===== config.mk =====
export PLATFORM = ihp-sg13g2
export DESIGN_NAME = ysyx_25030093_pc_gen
export DESIGN_NICKNAME = d
export VERILOG_FILES = /design/src/rtl/ysyx_25030093_pc_gen.sv
export SDC_FILE = /design/constraint.sdc
export NUM_CORES = 1
export LEC_CHECK = 0
export ABC_AREA = 1
export BUFFER_PORTS_ARGS = -buffer_cell sg13g2_buf_2
export CORE_MARGIN = 20
export CORE_UTILIZATION = 30
export DETAILED_ROUTE_END_ITERATION = 8
export SYNTH_ARGS = -nofsm -noshare
export SYNTH_HDL_FRONTEND = slang
export SYNTH_SLANG_ARGS = --single-unit

===== constraint.sdc =====
create_clock -name clock -period 4.2 [get_ports clock]
set_input_delay 0.21 -clock clock [delete_from_list [all_inputs] [get_ports clock]]
set_output_delay 0.21 -clock clock [all_outputs]
set_load 0.01 [all_outputs]

===== src/rtl/ysyx_25030093_pc_gen.sv =====
// Next-PC generator: holds the architectural PC, hands it to fetch and takes one
// commit per instruction. Also flags misaligned or illegal targets and tracks calls/returns.
module ysyx_25030093_pc_gen #(
  parameter int              XLEN      = 32,
  parameter logic [XLEN-1:0] RESET_VEC = 'h2000_0000,
  parameter int              RAS_DEPTH = 4,
  parameter bit              C_EXT     = 1'b0
) (
  input  logic            clock,
  input  logic            reset,
  input  logic            in_valid,
  output logic            in_ready,
  input  logic [2:0]      pc_sel,
  input  logic            br_taken,
  input  logic [XLEN-1:0] rs1_data,
  input  logic [XLEN-1:0] imm_data,
  input  logic [XLEN-1:0] csr_data_pc,
  input  logic [XLEN-1:0] mtvec,
  input  logic            is_call,
  input  logic            is_ret,
  output logic            out_valid,
  input  logic            out_ready,
  output logic [XLEN-1:0] pc,
  output logic            misalign,
  output logic [XLEN-1:0] misalign_addr,
  output logic            illegal_sel,
  output logic [XLEN-1:0] ras_top,
  output logic            ras_valid,
  output logic            ras_overflow
);
  localparam int PW = (RAS_DEPTH > 1) ? $clog2(RAS_DEPTH) : 1;
  localparam int CW = $clog2(RAS_DEPTH + 1);
  localparam logic [CW-1:0] FULL = CW'(RAS_DEPTH);
  localparam logic [XLEN-1:0] STEP = XLEN'(4);

  typedef enum logic {ISSUE = 1'b0, WAIT = 1'b1} state_t;

  state_t state_q;
  logic [XLEN-1:0] pc_q;

  logic [RAS_DEPTH-1:0][XLEN-1:0] ras_q;
  logic [PW-1:0] ptr_q;    // next slot to write
  logic [CW-1:0] cnt_q;
  logic [PW-1:0] top_idx;

  logic            accept, legal, chk, mis;
  logic [XLEN-1:0] tgt, link;

  assign accept  = (state_q == WAIT) && in_valid;
  assign link    = pc_q + STEP;
  assign top_idx = ptr_q - PW'(1);

  always_comb begin
    tgt   = pc_q;
    legal = 1'b1;
    chk   = 1'b1;
    unique case (pc_sel)
      3'b001:  tgt = (rs1_data + imm_data) & {{(XLEN-1){1'b1}}, 1'b0};
      3'b010:  tgt = pc_q + imm_data;
      3'b100: begin
        tgt = br_taken ? pc_q + imm_data : link;
        chk = br_taken;
      end
      3'b101:  tgt = csr_data_pc;
      3'b110: begin
        tgt = link;
        chk = 1'b0;
      end
      default: begin
        legal = 1'b0;
        chk   = 1'b0;
      end
    endcase
    mis = chk & (C_EXT ? tgt[0] : tgt[1]);
  end

  always_ff @(posedge clock) begin
    if (reset) begin
      state_q       <= ISSUE;
      out_valid     <= 1'b1;
      in_ready      <= 1'b0;
      pc_q          <= RESET_VEC;
      misalign      <= 1'b0;
      misalign_addr <= '0;
      illegal_sel   <= 1'b0;
    end else begin
      misalign    <= 1'b0;
      illegal_sel <= 1'b0;
      unique case (state_q)
        ISSUE: if (out_ready) begin
          state_q   <= WAIT;
          out_valid <= 1'b0;
          in_ready  <= 1'b1;
        end
        WAIT: if (in_valid) begin
          state_q   <= ISSUE;
          out_valid <= 1'b1;
          in_ready  <= 1'b0;
          if (!legal) begin
            illegal_sel <= 1'b1;
          end else if (mis) begin
            pc_q          <= mtvec;
            misalign      <= 1'b1;
            misalign_addr <= tgt;
          end else begin
            pc_q <= tgt;
          end
        end
        default: state_q <= ISSUE;
      endcase
    end
  end

  // Circular RAS: when full the write pointer sits on the oldest entry.
  always_ff @(posedge clock) begin
    if (reset) begin
      ras_q        <= '0;
      ptr_q        <= '0;
      cnt_q        <= '0;
      ras_overflow <= 1'b0;
    end else if (accept) begin
      if (is_call && is_ret && cnt_q != '0) begin
        ras_q[top_idx] <= link;
      end else if (is_call) begin
        ras_q[ptr_q] <= link;
        ptr_q        <= ptr_q + PW'(1);
        if (cnt_q == FULL) ras_overflow <= 1'b1;
        else               cnt_q        <= cnt_q + CW'(1);
      end else if (is_ret && cnt_q != '0) begin
        ptr_q <= top_idx;
        cnt_q <= cnt_q - CW'(1);
      end
    end
  end

  assign pc        = pc_q;
  assign ras_valid = (cnt_q != '0);
  assign ras_top   = ras_valid ? ras_q[top_idx] : '0;

endmodule


### Word-level counts from Yosys, hierarchy flattened

Cells that the tools add are included.

* logic and storage cells: 91
* register bits: 203

* $lt $le $gt $ge: 4
* $add $sub $neg: 7
* multiplexer cells: 32
* bitwise logic cells: 5
* reductions and logical operators: 20
* equality and inequality tests: 9

Operators by type and width (number)
* $bwmux 128: 2
* $mux 128: 2
* $mux 32: 6
* $pmux 32 s5: 1
* $demux 32 s2: 2
* $add 32x32->32: 2
* $bmux 32 s2: 1
* $add 32x3->32 const B: 1
* $eq 3x3->1 const B: 4
* $reduce_and 4->1: 3
* $mux 1: 9
* $mux 3: 3
* $pmux 1 s2: 4
* $logic_and 1x1->1: 6
* $lt 2x3->1 const B: 2
* $ne 2x2->1 const B: 3
* $reduce_and 3->1: 2
* $reduce_or 3->1: 2
* $reduce_or 5->1: 1
* $ge 2x1->1 const B: 2
* $mux 2: 2
* $not 1->1: 4
* $reduce_and 2->1: 2
* $reduce_bool 2->1: 2
* 9 further kinds: 9

### Logic depth before layout (Yosys ltp)

Gate-level depths: netlist (run 1).

* depth in word-level cells: 7
* mapped depth: 42
* gate-level depth less buffers: 41

### Least setup slack after synthesis (run 1)

No wires, ideal clock.

* path type: register -> register
* start: register pc_q[3] (netlist: pc[3])
* end: register pc_q[31] (netlist: pc[31])
* clock period less this slack: 3.163 ns
* data arrival time: 3.037 ns
* slack: 1.037 ns
* cell stages (with the launch flop): 43
* data required time: 4.074 ns
* cell sequence: dfrbpq_1 > buf_8 > nand2_2 > nor3_2 > nand2_2 > nor2_2 > inv_2 > nor2_2 > inv_2 > nor3_2 > nand2_2 > nor2_2 > inv_2 > nor2_2 > inv_2 > nor3_2 > nand2_2 > nor2_2 > [7 not listed] > nor2_2 > inv_2 > nor2_2 > inv_2 > nor2_2 > inv_2 > nor2_2 > and2_2 > nand2_2 > nor2_2 > nand2_1 > xor2_1 > nor2_1 > a221oi_1 > nor2b_1 > nand2_1 > nand2_1 > a21oi_1

* word-level cells in the longest chain between the ends: 4

RTL lines
* start, declared: line 39 `logic [XLEN-1:0] pc_q;`
* start signal, assigned: line 102 `pc_q <= mtvec;`
* start signal, assigned: line 106 `pc_q <= tgt;`
* $add 32x3->32 / $add 32x32->32 (equally long branches): line 50, 59, 61
* $mux 32: line 61 `tgt = br_taken ? pc_q + imm_data : link;`
* $pmux 32 s5 (*): line 57 `unique case (pc_sel)`
* $mux 32 (*): line 101 `end else if (mis) begin`

Mark *: on every way between the ends. The rest lies on a longest branch, timed or not.
A chain may end at the register's enable or synchronous reset.

### Worst setup path in the final report (run 1)

Same ends and word-level chain as after synthesis.

==> qor_table.md, run 1 <==
| Result | Value | Unit |
| --- | --- | --- |
| Core box area | 0.0772 | mm^2 |
| Crit path launch type | flip-flop | - |
| Most area-hungry cell type in the Yosys netlist | sg13g2_dfrbpq_1 | - |
| Routed wire length per instance | 29.5 | um |
| Peak Freq | 0.274 | GHz |
| Yosys warns | 1 | - |
| Critical Path End Type | flip-flop | - |
| Length of routed Metal3 wiring | 31.9 | mm |
| Buffers from clock root to sink, at most | 3 | - |
| Cell seen most often among critical-path stages | sg13g2_nor2_2 | - |
| Hold Worst Slack | 0.145 | ns |
| Max-slew headroom | 0.794 | - |
| Overall die area | 0.103 | mm^2 |
| Instance count of the mapped netlist | 1791 | - |
| Count of H-tree levels built during CTS | 2 | - |
| FF-to-FF End | pc[31]$_SDFFE_PP0P_ | - |
| TAP cells | 0 | - |
| P&R area growth vs syn | 21.7 | % |
| Insertion delay of the later-clocked pin in the worst-skew pair | 0.26 | ns |
| Io pins | 240 | - |
| Via count of the routed design | 13675 | - |
| Number of gates given a new drive strength after cts | 0 | - |
| P_leak | 3140 | nW |
| Layout net count | 2421 | - |
| Vias in the first global route | 13589 | - |
| Minimum clock period after layout | 3.65 | ns |
| Maximum number of pins on one net before global-route repair | 9 | - |
| FP Rows | 73 | - |
| Data arrival at the endpoint of the critical path | 3.77 | ns |
| HP Class | in2reg | - |
| Initial core utilization | 0.306 | - |
| Mapped Area | 0.0236 | mm^2 |
| Most frequent cell after synthesis | sg13g2_nand2_1 | - |
| Ant. Diodes | 0 | - |
| Worst-Margin Slew | 0.517 | ns |
| Reg2Reg Launch Point | pc[3]$_SDFFE_PP0P_ | - |
| Synth top cells by count | 284 x sg13g2_nand2_1, 280 x sg13g2_a21oi_1, 203 x sg13g2_dfrbpq_1, 197 x sg13g2_inv_1, 188 x sg13g2_o21ai_1 | - |
| Critical path's slowest cell | sg13g2_dfrbpq_1 | - |
| Setup ws final | 0.550 | ns |
| Post-cts hold buffer count | 0 | - |
| Number of nets with antenna violations after detailed routing | 0 | - |
| Critical path's largest stage delay | 0.26 | ns |
| Final TNS setup | 0 | ns |
| Number of sinks on the clock net | 203 | - |
| GRT Total Usage | 0.0834 | - |
| Via density per instance | 5.98 | - |
| Flop2flop setup slack | 0.55 | ns |
| First-pass detailed-route iteration total | 5 | - |
| Seq/Total Area, Yosys | 0.422 | - |
| Number of synthesized register bits | 203 | - |
| Cell area power density | 171 | mW/mm^2 |
| Count of pins over their slew limit | 0 | - |
| Final wirelength | 67.4 | mm |
| Worst clock skew | 0.0101 | ns |
| Post-route clock period utilization | 0.869 | - |
| Netlist cell types | 36 | - |
| Worst Path Max Fanout | 7 | - |
| Max-fanout violation count | 0 | - |
| Detailed placer's ending HPWL | 56.0 | mm |
| Synthesized area per cell | 13.2 | um^2 |
| Max IR drop VDD | 0.00263 | V |
| Setup CP Type | reg2reg | - |
| Total CTS buffers | 31 | - |
| RSZ-0062 raised after global routing | no | - |
| Fin. Hold Viols | 0 | - |
| 1st-iter DRT viols | 825 | - |
| DR WL Metal4 | 2.50 | mm |
| Post-CTS setup repair buffer count | 0 | - |
| Max-cap violations | 0 | - |
| Die Width | 320 | um |
| Final Setup Violations | 0 | - |
| Number of antenna violations at the first check in global routing | 0 | - |
| Placed cells | 2250 | - |
| Reg2reg path depth | 41 | - |
| Portion of synthesized cell area occupied by the leading cell type | 0.422 | - |
| GP Congestion | 0.567 | - |
| Layout cell share with drive strength beyond 1 | 0.139 | - |
| CP Capture Point | pc[31]$_SDFFE_PP0P_ | - |
| DRT Metal2 WL | 33.1 | mm |
| Leading post-synthesis cells by cell area | sg13g2_dfrbpq_1 42%, sg13g2_a21oi_1 11%, sg13g2_nand2_1 8.7% | - |
| Clock transition at the registers of the reported paths | 0.03 | ns |
| Final Instance Count excl. Fillers | 2285 | - |
| # DRC | 0 | - |
| Post-placement worst setup slack | 0.594 | ns |
| Commonest register cell after synthesis | sg13g2_dfrbpq_1 | - |
| Height of the die | 320 | um |
| Result of the run | finished clean | - |
| Root buffer selected by CTS | sg13g2_buf_16 | - |
| Critical path startpoint | pc[3]$_SDFFE_PP0P_ | - |
| CTS tree | done | - |
| Number of I/O port buffers | 239 | - |
| Startpoint of the lowest-slack hold path | out_ready | - |
| Overflow after GRT | 0 | - |
| Global-route wire length before repair | 98.5 | mm |
| Data required time of the critical path | 4.33 | ns |
## final cells by class
class | instances | area [um^2]
Clock buffer | 33 | 1500
Clock inverter | 2 | 16.3
Fill cell | 5092 | 48500
Inverter | 213 | 1210
Multi-Input combinational cell | 1261 | 11400
Sequential cell | 203 | 9940
Tie cell | 203 | 1470
Timing Repair Buffer | 370 | 3120
## per-layer routing
metal,GRT usage,up-vias,part of all wire
Metal5,0,-,0
Metal2,0.195,6345,0.49
Metal4,0.000707,0,0.037
Metal3,0.143,356,0.47
Metal1,-,6974,-
## flip-flops by register name, summed over array words and instances (netlist names)
register       cells
ras_q            128
illegal_sel        1
pc                32
ras_overflow       1
in_ready           1
out_valid          1
misalign_addr     32
ptr_q              2
state_q            1
cnt_q              3
misalign           1
## per-stage QoR
step	utilization	power (mW)	instance area (um^2)
after floorplan	-	2.99	25100
after global placement	0.352	3.16	27200
after detailed placement	0.352	3.16	27200
after CTS	0.372	4.93	28700
after global routing	0.372	5.06	28700
final	0.372	4.92	28700
## report_power, final
group / internal, mW / switching (mW)
clock: 1.15 / 0.622
combinational: 0.155 / 0.299
sequential: 2.67 / 0.0242
total: 3.97 / 0.945
## cell usage in the layout, fill, tap and decap left out, types with 17 or more instances in the layout
cell type / n
sg13g2_a22oi_1: 96
sg13g2_nand3_1: 97
sg13g2_inv_1: 198
sg13g2_nand2b_1: 27
sg13g2_dfrbpq_1: 203
sg13g2_nand3b_1: 28
sg13g2_nor2b_1: 17
sg13g2_a221oi_1: 28
sg13g2_buf_1: 131
sg13g2_nor2_1: 123
sg13g2_o21ai_1: 188
sg13g2_buf_2: 239
sg13g2_xnor2_1: 30
sg13g2_buf_16: 33
sg13g2_nand2_1: 284
sg13g2_tiehi: 203
sg13g2_a21oi_1: 280
## critical path: cells and delay by family (launching register included)
family	cells	cell delay [ns]
AO/OA/AOI/OAI	2	0.15
flip-flops	1	0.26
XOR/XNOR	1	0.20
buffers and inverters	10	0.43
AND/OR/NAND/NOR	28	2.48
## cell families (layout without fill, tap and decap cells)
logic type             count (synthesis)  after routing  share of synthesized area
flip-flops                           203            203                      0.422
AO/OA/AOI/OAI                        594            594                      0.243
other                                  1            203                   0.000308
AND/OR/NAND/NOR                      629            629                      0.219
buffers and inverters                326            618                     0.0932
XOR/XNOR                              38             38                     0.0234
## how the worst min path moves through the flow
stage	endpoint	cells after the start	slack [ns]
2_1_floorplan	ras_q[67]$_SDFFE_PP0P_	2	0.27
3_3_place_gp	ras_q[70]$_SDFFE_PP0P_	2	0.28
3_5_place_dp	ras_q[37]$_SDFFE_PP0P_	2	0.29
4_1_cts	state_q$_SDFF_PP0_	3	0.10
5_1_grt	state_q$_SDFF_PP0_	3	0.13
6_report	state_q$_SDFF_PP0_	3	0.14
(Power assumes the default switching activity.)
==> inputs of run 2 (changes only) <==
--- a/config.mk
+++ b/config.mk
@@ -7,9 +7,12 @@
 export LEC_CHECK = 0
 export ABC_AREA = 1
 export BUFFER_PORTS_ARGS = -buffer_cell sg13g2_buf_2
+export CELL_PAD_IN_SITES_DETAIL_PLACEMENT = 0
+export CELL_PAD_IN_SITES_GLOBAL_PLACEMENT = 2
 export CORE_MARGIN = 20
 export CORE_UTILIZATION = 30
 export DETAILED_ROUTE_END_ITERATION = 8
+export PLACE_DENSITY_LB_ADDON = 0.1
 export SYNTH_ARGS = -nofsm -noshare
 export SYNTH_HDL_FRONTEND = slang
 export SYNTH_SLANG_ARGS = --single-unit
==> qor_table.md, run 2 (same netlist as run 1, synthesis figures left out) <==
| Result | Value | Unit |
| --- | --- | --- |
| Core box area | 0.0772 | mm^2 |
| Max IR drop VDD | 0.00214 | V |
| Io pins | 240 | - |
| Number of nets with antenna violations after detailed routing | 0 | - |
| Top library cells by usage in the layout, fill and taps aside | 284 x sg13g2_nand2_1, 280 x sg13g2_a21oi_1, 240 x sg13g2_buf_2 | - |
| Clock transition at the registers of the reported paths | 0.03 | ns |
| Worst-Margin Slew | 0.611 | ns |
| Via density per instance | 5.71 | - |
| GP Congestion | 0.547 | - |
| Data arrival at the endpoint of the critical path | 3.78 | ns |
| Most used routing layer in global routing | Metal2 | - |
| Layout net count | 2425 | - |
| Number of I/O port buffers | 239 | - |
| Cell seen most often among critical-path stages | sg13g2_nor2_2 | - |
| Final Instance Count excl. Fillers | 2288 | - |
| HP Class | in2reg | - |
| Worst Path Max Fanout | 7 | - |
| Critical path's largest stage delay | 0.27 | ns |
| Crit path launch type | flip-flop | - |
| Via count of the routed design | 13064 | - |
| Setup ws final | 0.544 | ns |
| Initial core utilization | 0.306 | - |
| Routed wire length per instance | 30.6 | um |
| Maximum number of pins on one net before global-route repair | 9 | - |
| Most frequent standard cell in the layout excluding fill and tap cells | sg13g2_nand2_1 | - |
| Critical Path End Type | flip-flop | - |
| Count of H-tree levels built during CTS | 2 | - |
| Largest register by flop count | ras_q | - |
| Result of the run | finished clean | - |
| Minimum clock period after layout | 3.66 | ns |
| Height of the die | 320 | um |
| Placed cells | 2254 | - |
| P_leak | 3110 | nW |
| Overflow after GRT | 0 | - |
| Ant. Diodes | 0 | - |
| Max-slew headroom | 0.756 | - |
| Number of antenna violations at the first check in global routing | 0 | - |
| Buffers from clock root to sink, at most | 3 | - |
| TAP cells | 0 | - |
| Post-route clock period utilization | 0.870 | - |
| P&R area growth vs syn | 21.9 | % |
| Setup CP Type | reg2reg | - |
| RSZ-0062 raised after global routing | no | - |
| Global-route wire length before repair | 102 | mm |
| First-pass detailed-route iteration total | 4 | - |
| Flip-flop count of the largest register, all copies and words added | 128 | - |
| Cell area power density | 173 | mW/mm^2 |
| Insertion delay of the later-clocked pin in the worst-skew pair | 0.27 | ns |
| CTS tree | done | - |
| Post-cts hold buffer count | 0 | - |
| Overall die area | 0.103 | mm^2 |
| Max-cap violations | 0 | - |
| Final Setup Violations | 0 | - |
| # DRC | 0 | - |
| Global routing usage on Metal4 | 0 | - |
| Post-placement worst setup slack | 0.463 | ns |
| GRT Total Usage | 0.0877 | - |
| Worst clock skew | 0.0194 | ns |
| Die Width | 320 | um |
| Utilization after layout | 0.372 | - |
| Filler cell count in the final layout | 5208 | - |
| Total area of multi-input combinational cells | 0.0114 | mm^2 |
| Peak Freq | 0.274 | GHz |
| FP Rows | 73 | - |
| 1st-iter DRT viols | 573 | - |
| Global Route Metal2 Usage | 0.193 | - |
| Final wirelength | 70.1 | mm |
| Root buffer selected by CTS | sg13g2_buf_16 | - |
| Number of sinks on the clock net | 203 | - |
| Number of gates given a new drive strength after cts | 0 | - |
| Metal3 demand-to-capacity share in global routing | 0.161 | - |
| Max-fanout violation count | 0 | - |
| Total CTS buffers | 31 | - |
| Fin. Hold Viols | 0 | - |
| Sequential cell area | 0.00994 | mm^2 |
| Vias in the first global route | 13915 | - |
| Post-CTS setup repair buffer count | 0 | - |
| Layout cell share with drive strength beyond 1 | 0.139 | - |
| Detailed placer's ending HPWL | 57.6 | mm |
| Final TNS setup | 0 | ns |
| Data required time of the critical path | 4.32 | ns |
| Count of pins over their slew limit | 0 | - |
| Critical path's slowest cell | sg13g2_dfrbpq_1 | - |
| Tot Pwr | 4.97 | mW |
## run 2: changes by cell type in the layout (fill, tap and decap cells not counted)
cell / delta
sg13g2_inv_1: -1
sg13g2_buf_1: +3
sg13g2_inv_4: -1
sg13g2_buf_2: +1
sg13g2_buf_16: +1
## run 2: metal layers
metal   wire length [um]  up-vias
Metal5                 0        -
Metal3             35000      111
Metal2             34400     5968
Metal1                 -     6985
Metal4               709        0
## run 2: cell type report
class	count	share of cell area
inverter	213	0.0421
tie	203	0.0512
timing repair buffer	374	0.110
clock buffer	34	0.0536
multi-input combinational	1261	0.398
sequential	203	0.346
## run 2: report_power, final
group | total, mW | internal [mW] | switching [mW]
Combinational | 0.459 | 0.155 | 0.303
Clock | 1.81 | 1.18 | 0.635
Sequential | 2.69 | 2.67 | 0.0240
Total | 4.97 | 4.00 | 0.962
## run 2: stage by stage
| stage | hold slack (ns) | cell area, um^2 |
|---|---|---|
| after floorplan | 0.266 | 25100 |
| after detailed placement | 0.283 | 27200 |
| after global routing | 0.101 | 28800 |
| after global placement | 0.277 | 27200 |
| after CTS | 0.100 | 28800 |
| final | 0.148 | 28800 |
## run 2: critical path, delay by kind of cell, from the launching register on
family          cells  cell delay (ns)
flops               1             0.27
simple gates       28             2.48
buf+inv            10             0.44
compound gates      2             0.16
xor+xnor            1             0.15
## run 2: final timing paths
check / depth (start not counted) / end / from / slack, ns
worst min-delay path: 3 / pc[2]$_SDFFE_PP0P_ / mtvec[2] / 0.15
worst max register to register: 41 / pc[31]$_SDFFE_PP0P_ / pc[3]$_SDFFE_PP0P_ / 0.54
worst min register to register: 2 / ras_q[36]$_SDFFE_PP0P_ / ras_q[36]$_SDFFE_PP0P_ / 0.29
worst max-delay path: 41 / pc[31]$_SDFFE_PP0P_ / pc[3]$_SDFFE_PP0P_ / 0.54
==> inputs of run 3 (changes only) <==
--- a/config.mk
+++ b/config.mk
@@ -12,7 +12,9 @@
 export CORE_MARGIN = 20
 export CORE_UTILIZATION = 30
 export DETAILED_ROUTE_END_ITERATION = 8
+export HOLD_SLACK_MARGIN = 0.06
 export PLACE_DENSITY_LB_ADDON = 0.1
+export RECOVER_POWER = 100
 export SYNTH_ARGS = -nofsm -noshare
 export SYNTH_HDL_FRONTEND = slang
 export SYNTH_SLANG_ARGS = --single-unit
==> qor_table.md, run 3 (same netlist as run 1, synthesis figures left out) <==
| Result | Value | Unit |
| --- | --- | --- |
| Result of the run | finished clean | - |
| Post-layout instance area | 0.0286 | mm^2 |
| Global Route Metal2 Usage | 0.193 | - |
| CTS tree | done | - |
| Crit path launch type | flip-flop | - |
| Insertion delay of the later-clocked pin in the worst-skew pair | 0.27 | ns |
| Flop2flop setup slack | 0.48 | ns |
| Cell seen most often among critical-path stages | sg13g2_nor2_2 | - |
| Layout net count | 2425 | - |
| Tot Pwr | 4.96 | mW |
| Setup ws final | 0.480 | ns |
| Cell area reported after detailed placement | 0.0272 | mm^2 |
| Critical path's slowest cell | sg13g2_dfrbpq_1 | - |
| Worst clock skew | 0.0186 | ns |
| Clock transition at the registers of the reported paths | 0.03 | ns |
| Via count of the routed design | 13058 | - |
| FF-to-FF End | pc[31]$_SDFFE_PP0P_ | - |
| Total CTS buffers | 31 | - |
| Number of nets with antenna violations after detailed routing | 0 | - |
| Global-route wire length before repair | 102 | mm |
| Overflow after GRT | 0 | - |
| Final Setup Violations | 0 | - |
| # DRC | 0 | - |
| 1st-iter DRT viols | 524 | - |
| Ant. Diodes | 0 | - |
| Top library cells by usage in the layout, fill and taps aside | 285 x sg13g2_nand2_1, 280 x sg13g2_a21oi_1, 238 x sg13g2_buf_1 | - |
| Largest register by flop count | ras_q | - |
| HP Class | in2reg | - |
| Via density per instance | 5.71 | - |
| GP Congestion | 0.547 | - |
| Final wirelength | 70.0 | mm |
| Final TNS setup | 0 | ns |
| Root buffer selected by CTS | sg13g2_buf_16 | - |
| Initial core utilization | 0.306 | - |
| Critical Path End Type | flip-flop | - |
| Flip-flop count of the largest register, all copies and words added | 128 | - |
| Startpoint of the lowest-slack hold path | mtvec[2] | - |
| Max IR drop VDD | 0.00216 | V |
| Setup CP Type | reg2reg | - |
| Height of the die | 320 | um |
| Placed cells | 2254 | - |
| Metal3 demand-to-capacity share in global routing | 0.161 | - |
| Number of I/O port buffers | 239 | - |
| Layout cell share with drive strength beyond 1 | 0.0918 | - |
| Global routing usage on Metal4 | 0 | - |
| Reg2reg path depth | 41 | - |
| Post-placement worst setup slack | 0.463 | ns |
| TAP cells | 0 | - |
| Number of gates given a new drive strength after cts | 0 | - |
| Vias in the first global route | 13915 | - |
| Most used routing layer in global routing | Metal2 | - |
| Reg2Reg Launch Point | pc[3]$_SDFFE_PP0P_ | - |
| Count of pins over their slew limit | 0 | - |
| Number of antenna violations at the first check in global routing | 0 | - |
| Detailed placer's ending HPWL | 57.6 | mm |
| Worst-Margin Slew | 0.645 | ns |
| First-pass detailed-route iteration total | 4 | - |
| Hold Worst Slack | 0.148 | ns |
| Sink of the worst hold path | pc[2]$_SDFFE_PP0P_ | - |
| Number of sinks on the clock net | 203 | - |
| Fin. Hold Viols | 0 | - |
| Cell area power density | 174 | mW/mm^2 |
| Buffers from clock root to sink, at most | 3 | - |
| Io pins | 240 | - |
| Post-CTS setup repair buffer count | 0 | - |
| Data required time of the critical path | 4.32 | ns |
| Routed wire length per instance | 30.6 | um |
| RSZ-0062 raised after global routing | no | - |
| P&R area growth vs syn | 21.0 | % |
| Max-slew headroom | 0.743 | - |
| Post-route clock period utilization | 0.886 | - |
| GRT Total Usage | 0.0877 | - |
| Critical path's largest stage delay | 0.26 | ns |
| Peak Freq | 0.269 | GHz |
| Data arrival at the endpoint of the critical path | 3.84 | ns |
| Count of H-tree levels built during CTS | 2 | - |
| Max-fanout violation count | 0 | - |
| Most frequent standard cell in the layout excluding fill and tap cells | sg13g2_nand2_1 | - |
| Worst Path Max Fanout | 7 | - |
| Worst hold stages | 3 | - |
| FP Rows | 73 | - |
| Overall die area | 0.103 | mm^2 |
| Max-cap violations | 0 | - |
| Utilization after layout | 0.370 | - |
| P_leak | 3110 | nW |
| Final Instance Count excl. Fillers | 2288 | - |
| Core box area | 0.0772 | mm^2 |
| Post-cts hold buffer count | 0 | - |
| Maximum number of pins on one net before global-route repair | 9 | - |
| Minimum clock period after layout | 3.72 | ns |
| Die Width | 320 | um |
## run 3: changes by cell type in the layout (fill, tap and decap cells not counted)
cell             previous run  this run
sg13g2_buf_1              134       238
sg13g2_buf_2              240       136
sg13g2_inv_1              197       200
sg13g2_inv_2               12        10
sg13g2_inv_4                3         2
sg13g2_nand2_1            284       285
sg13g2_nand2_2              8         7
sg13g2_nand2b_1            27        28
sg13g2_nand2b_2             1         0
## run 3: where the power goes
part	total [mW]	switching, mW	internal (mW)
clock network	1.81	0.633	1.18
registers	2.69	0.0236	2.67
logic	0.454	0.303	0.151
## run 3: cell type report
cell class,count,area (um^2)
tie cells,203,1470
inverters,213,1200
multi-input cells,1261,11400
fillers,5248,48700
repair buffers,374,2960
clock buffers,34,1540
flip-flops and latches,203,9940
## run 3: worst max-delay path: cells and delay by family (launching register included)
kind | cells | cell delay (ns)
AOI/OAI and AO/OA | 2 | 0.15
xor gates and xnor gates | 1 | 0.16
buffers and inverters | 10 | 0.47
DFF | 1 | 0.26
and+or+nand+nor | 28 | 2.52
## run 3: worst max path at each step
stage / start / end / slack [ns] / cells after the start
after floorplan: pc[3]$_SDFFE_PP0P_ / pc[31]$_SDFFE_PP0P_ / 1.04 / 42
after global placement: imm_data[0] / pc[30]$_SDFFE_PP0P_ / 0.48 / 38
after detailed placement: imm_data[0] / pc[30]$_SDFFE_PP0P_ / 0.46 / 38
after CTS: pc[3]$_SDFFE_PP0P_ / pc[30]$_SDFFE_PP0P_ / 0.51 / 40
after global routing: pc[3]$_SDFFE_PP0P_ / pc[31]$_SDFFE_PP0P_ / 0.1 / 41
final: pc[3]$_SDFFE_PP0P_ / pc[31]$_SDFFE_PP0P_ / 0.48 / 41
## run 3: routing by layer
layer	up-vias	routed length, um
Metal1	6986	-
Metal2	5955	34200
Metal3	117	34900
Metal4	0	861
Metal5	-	0
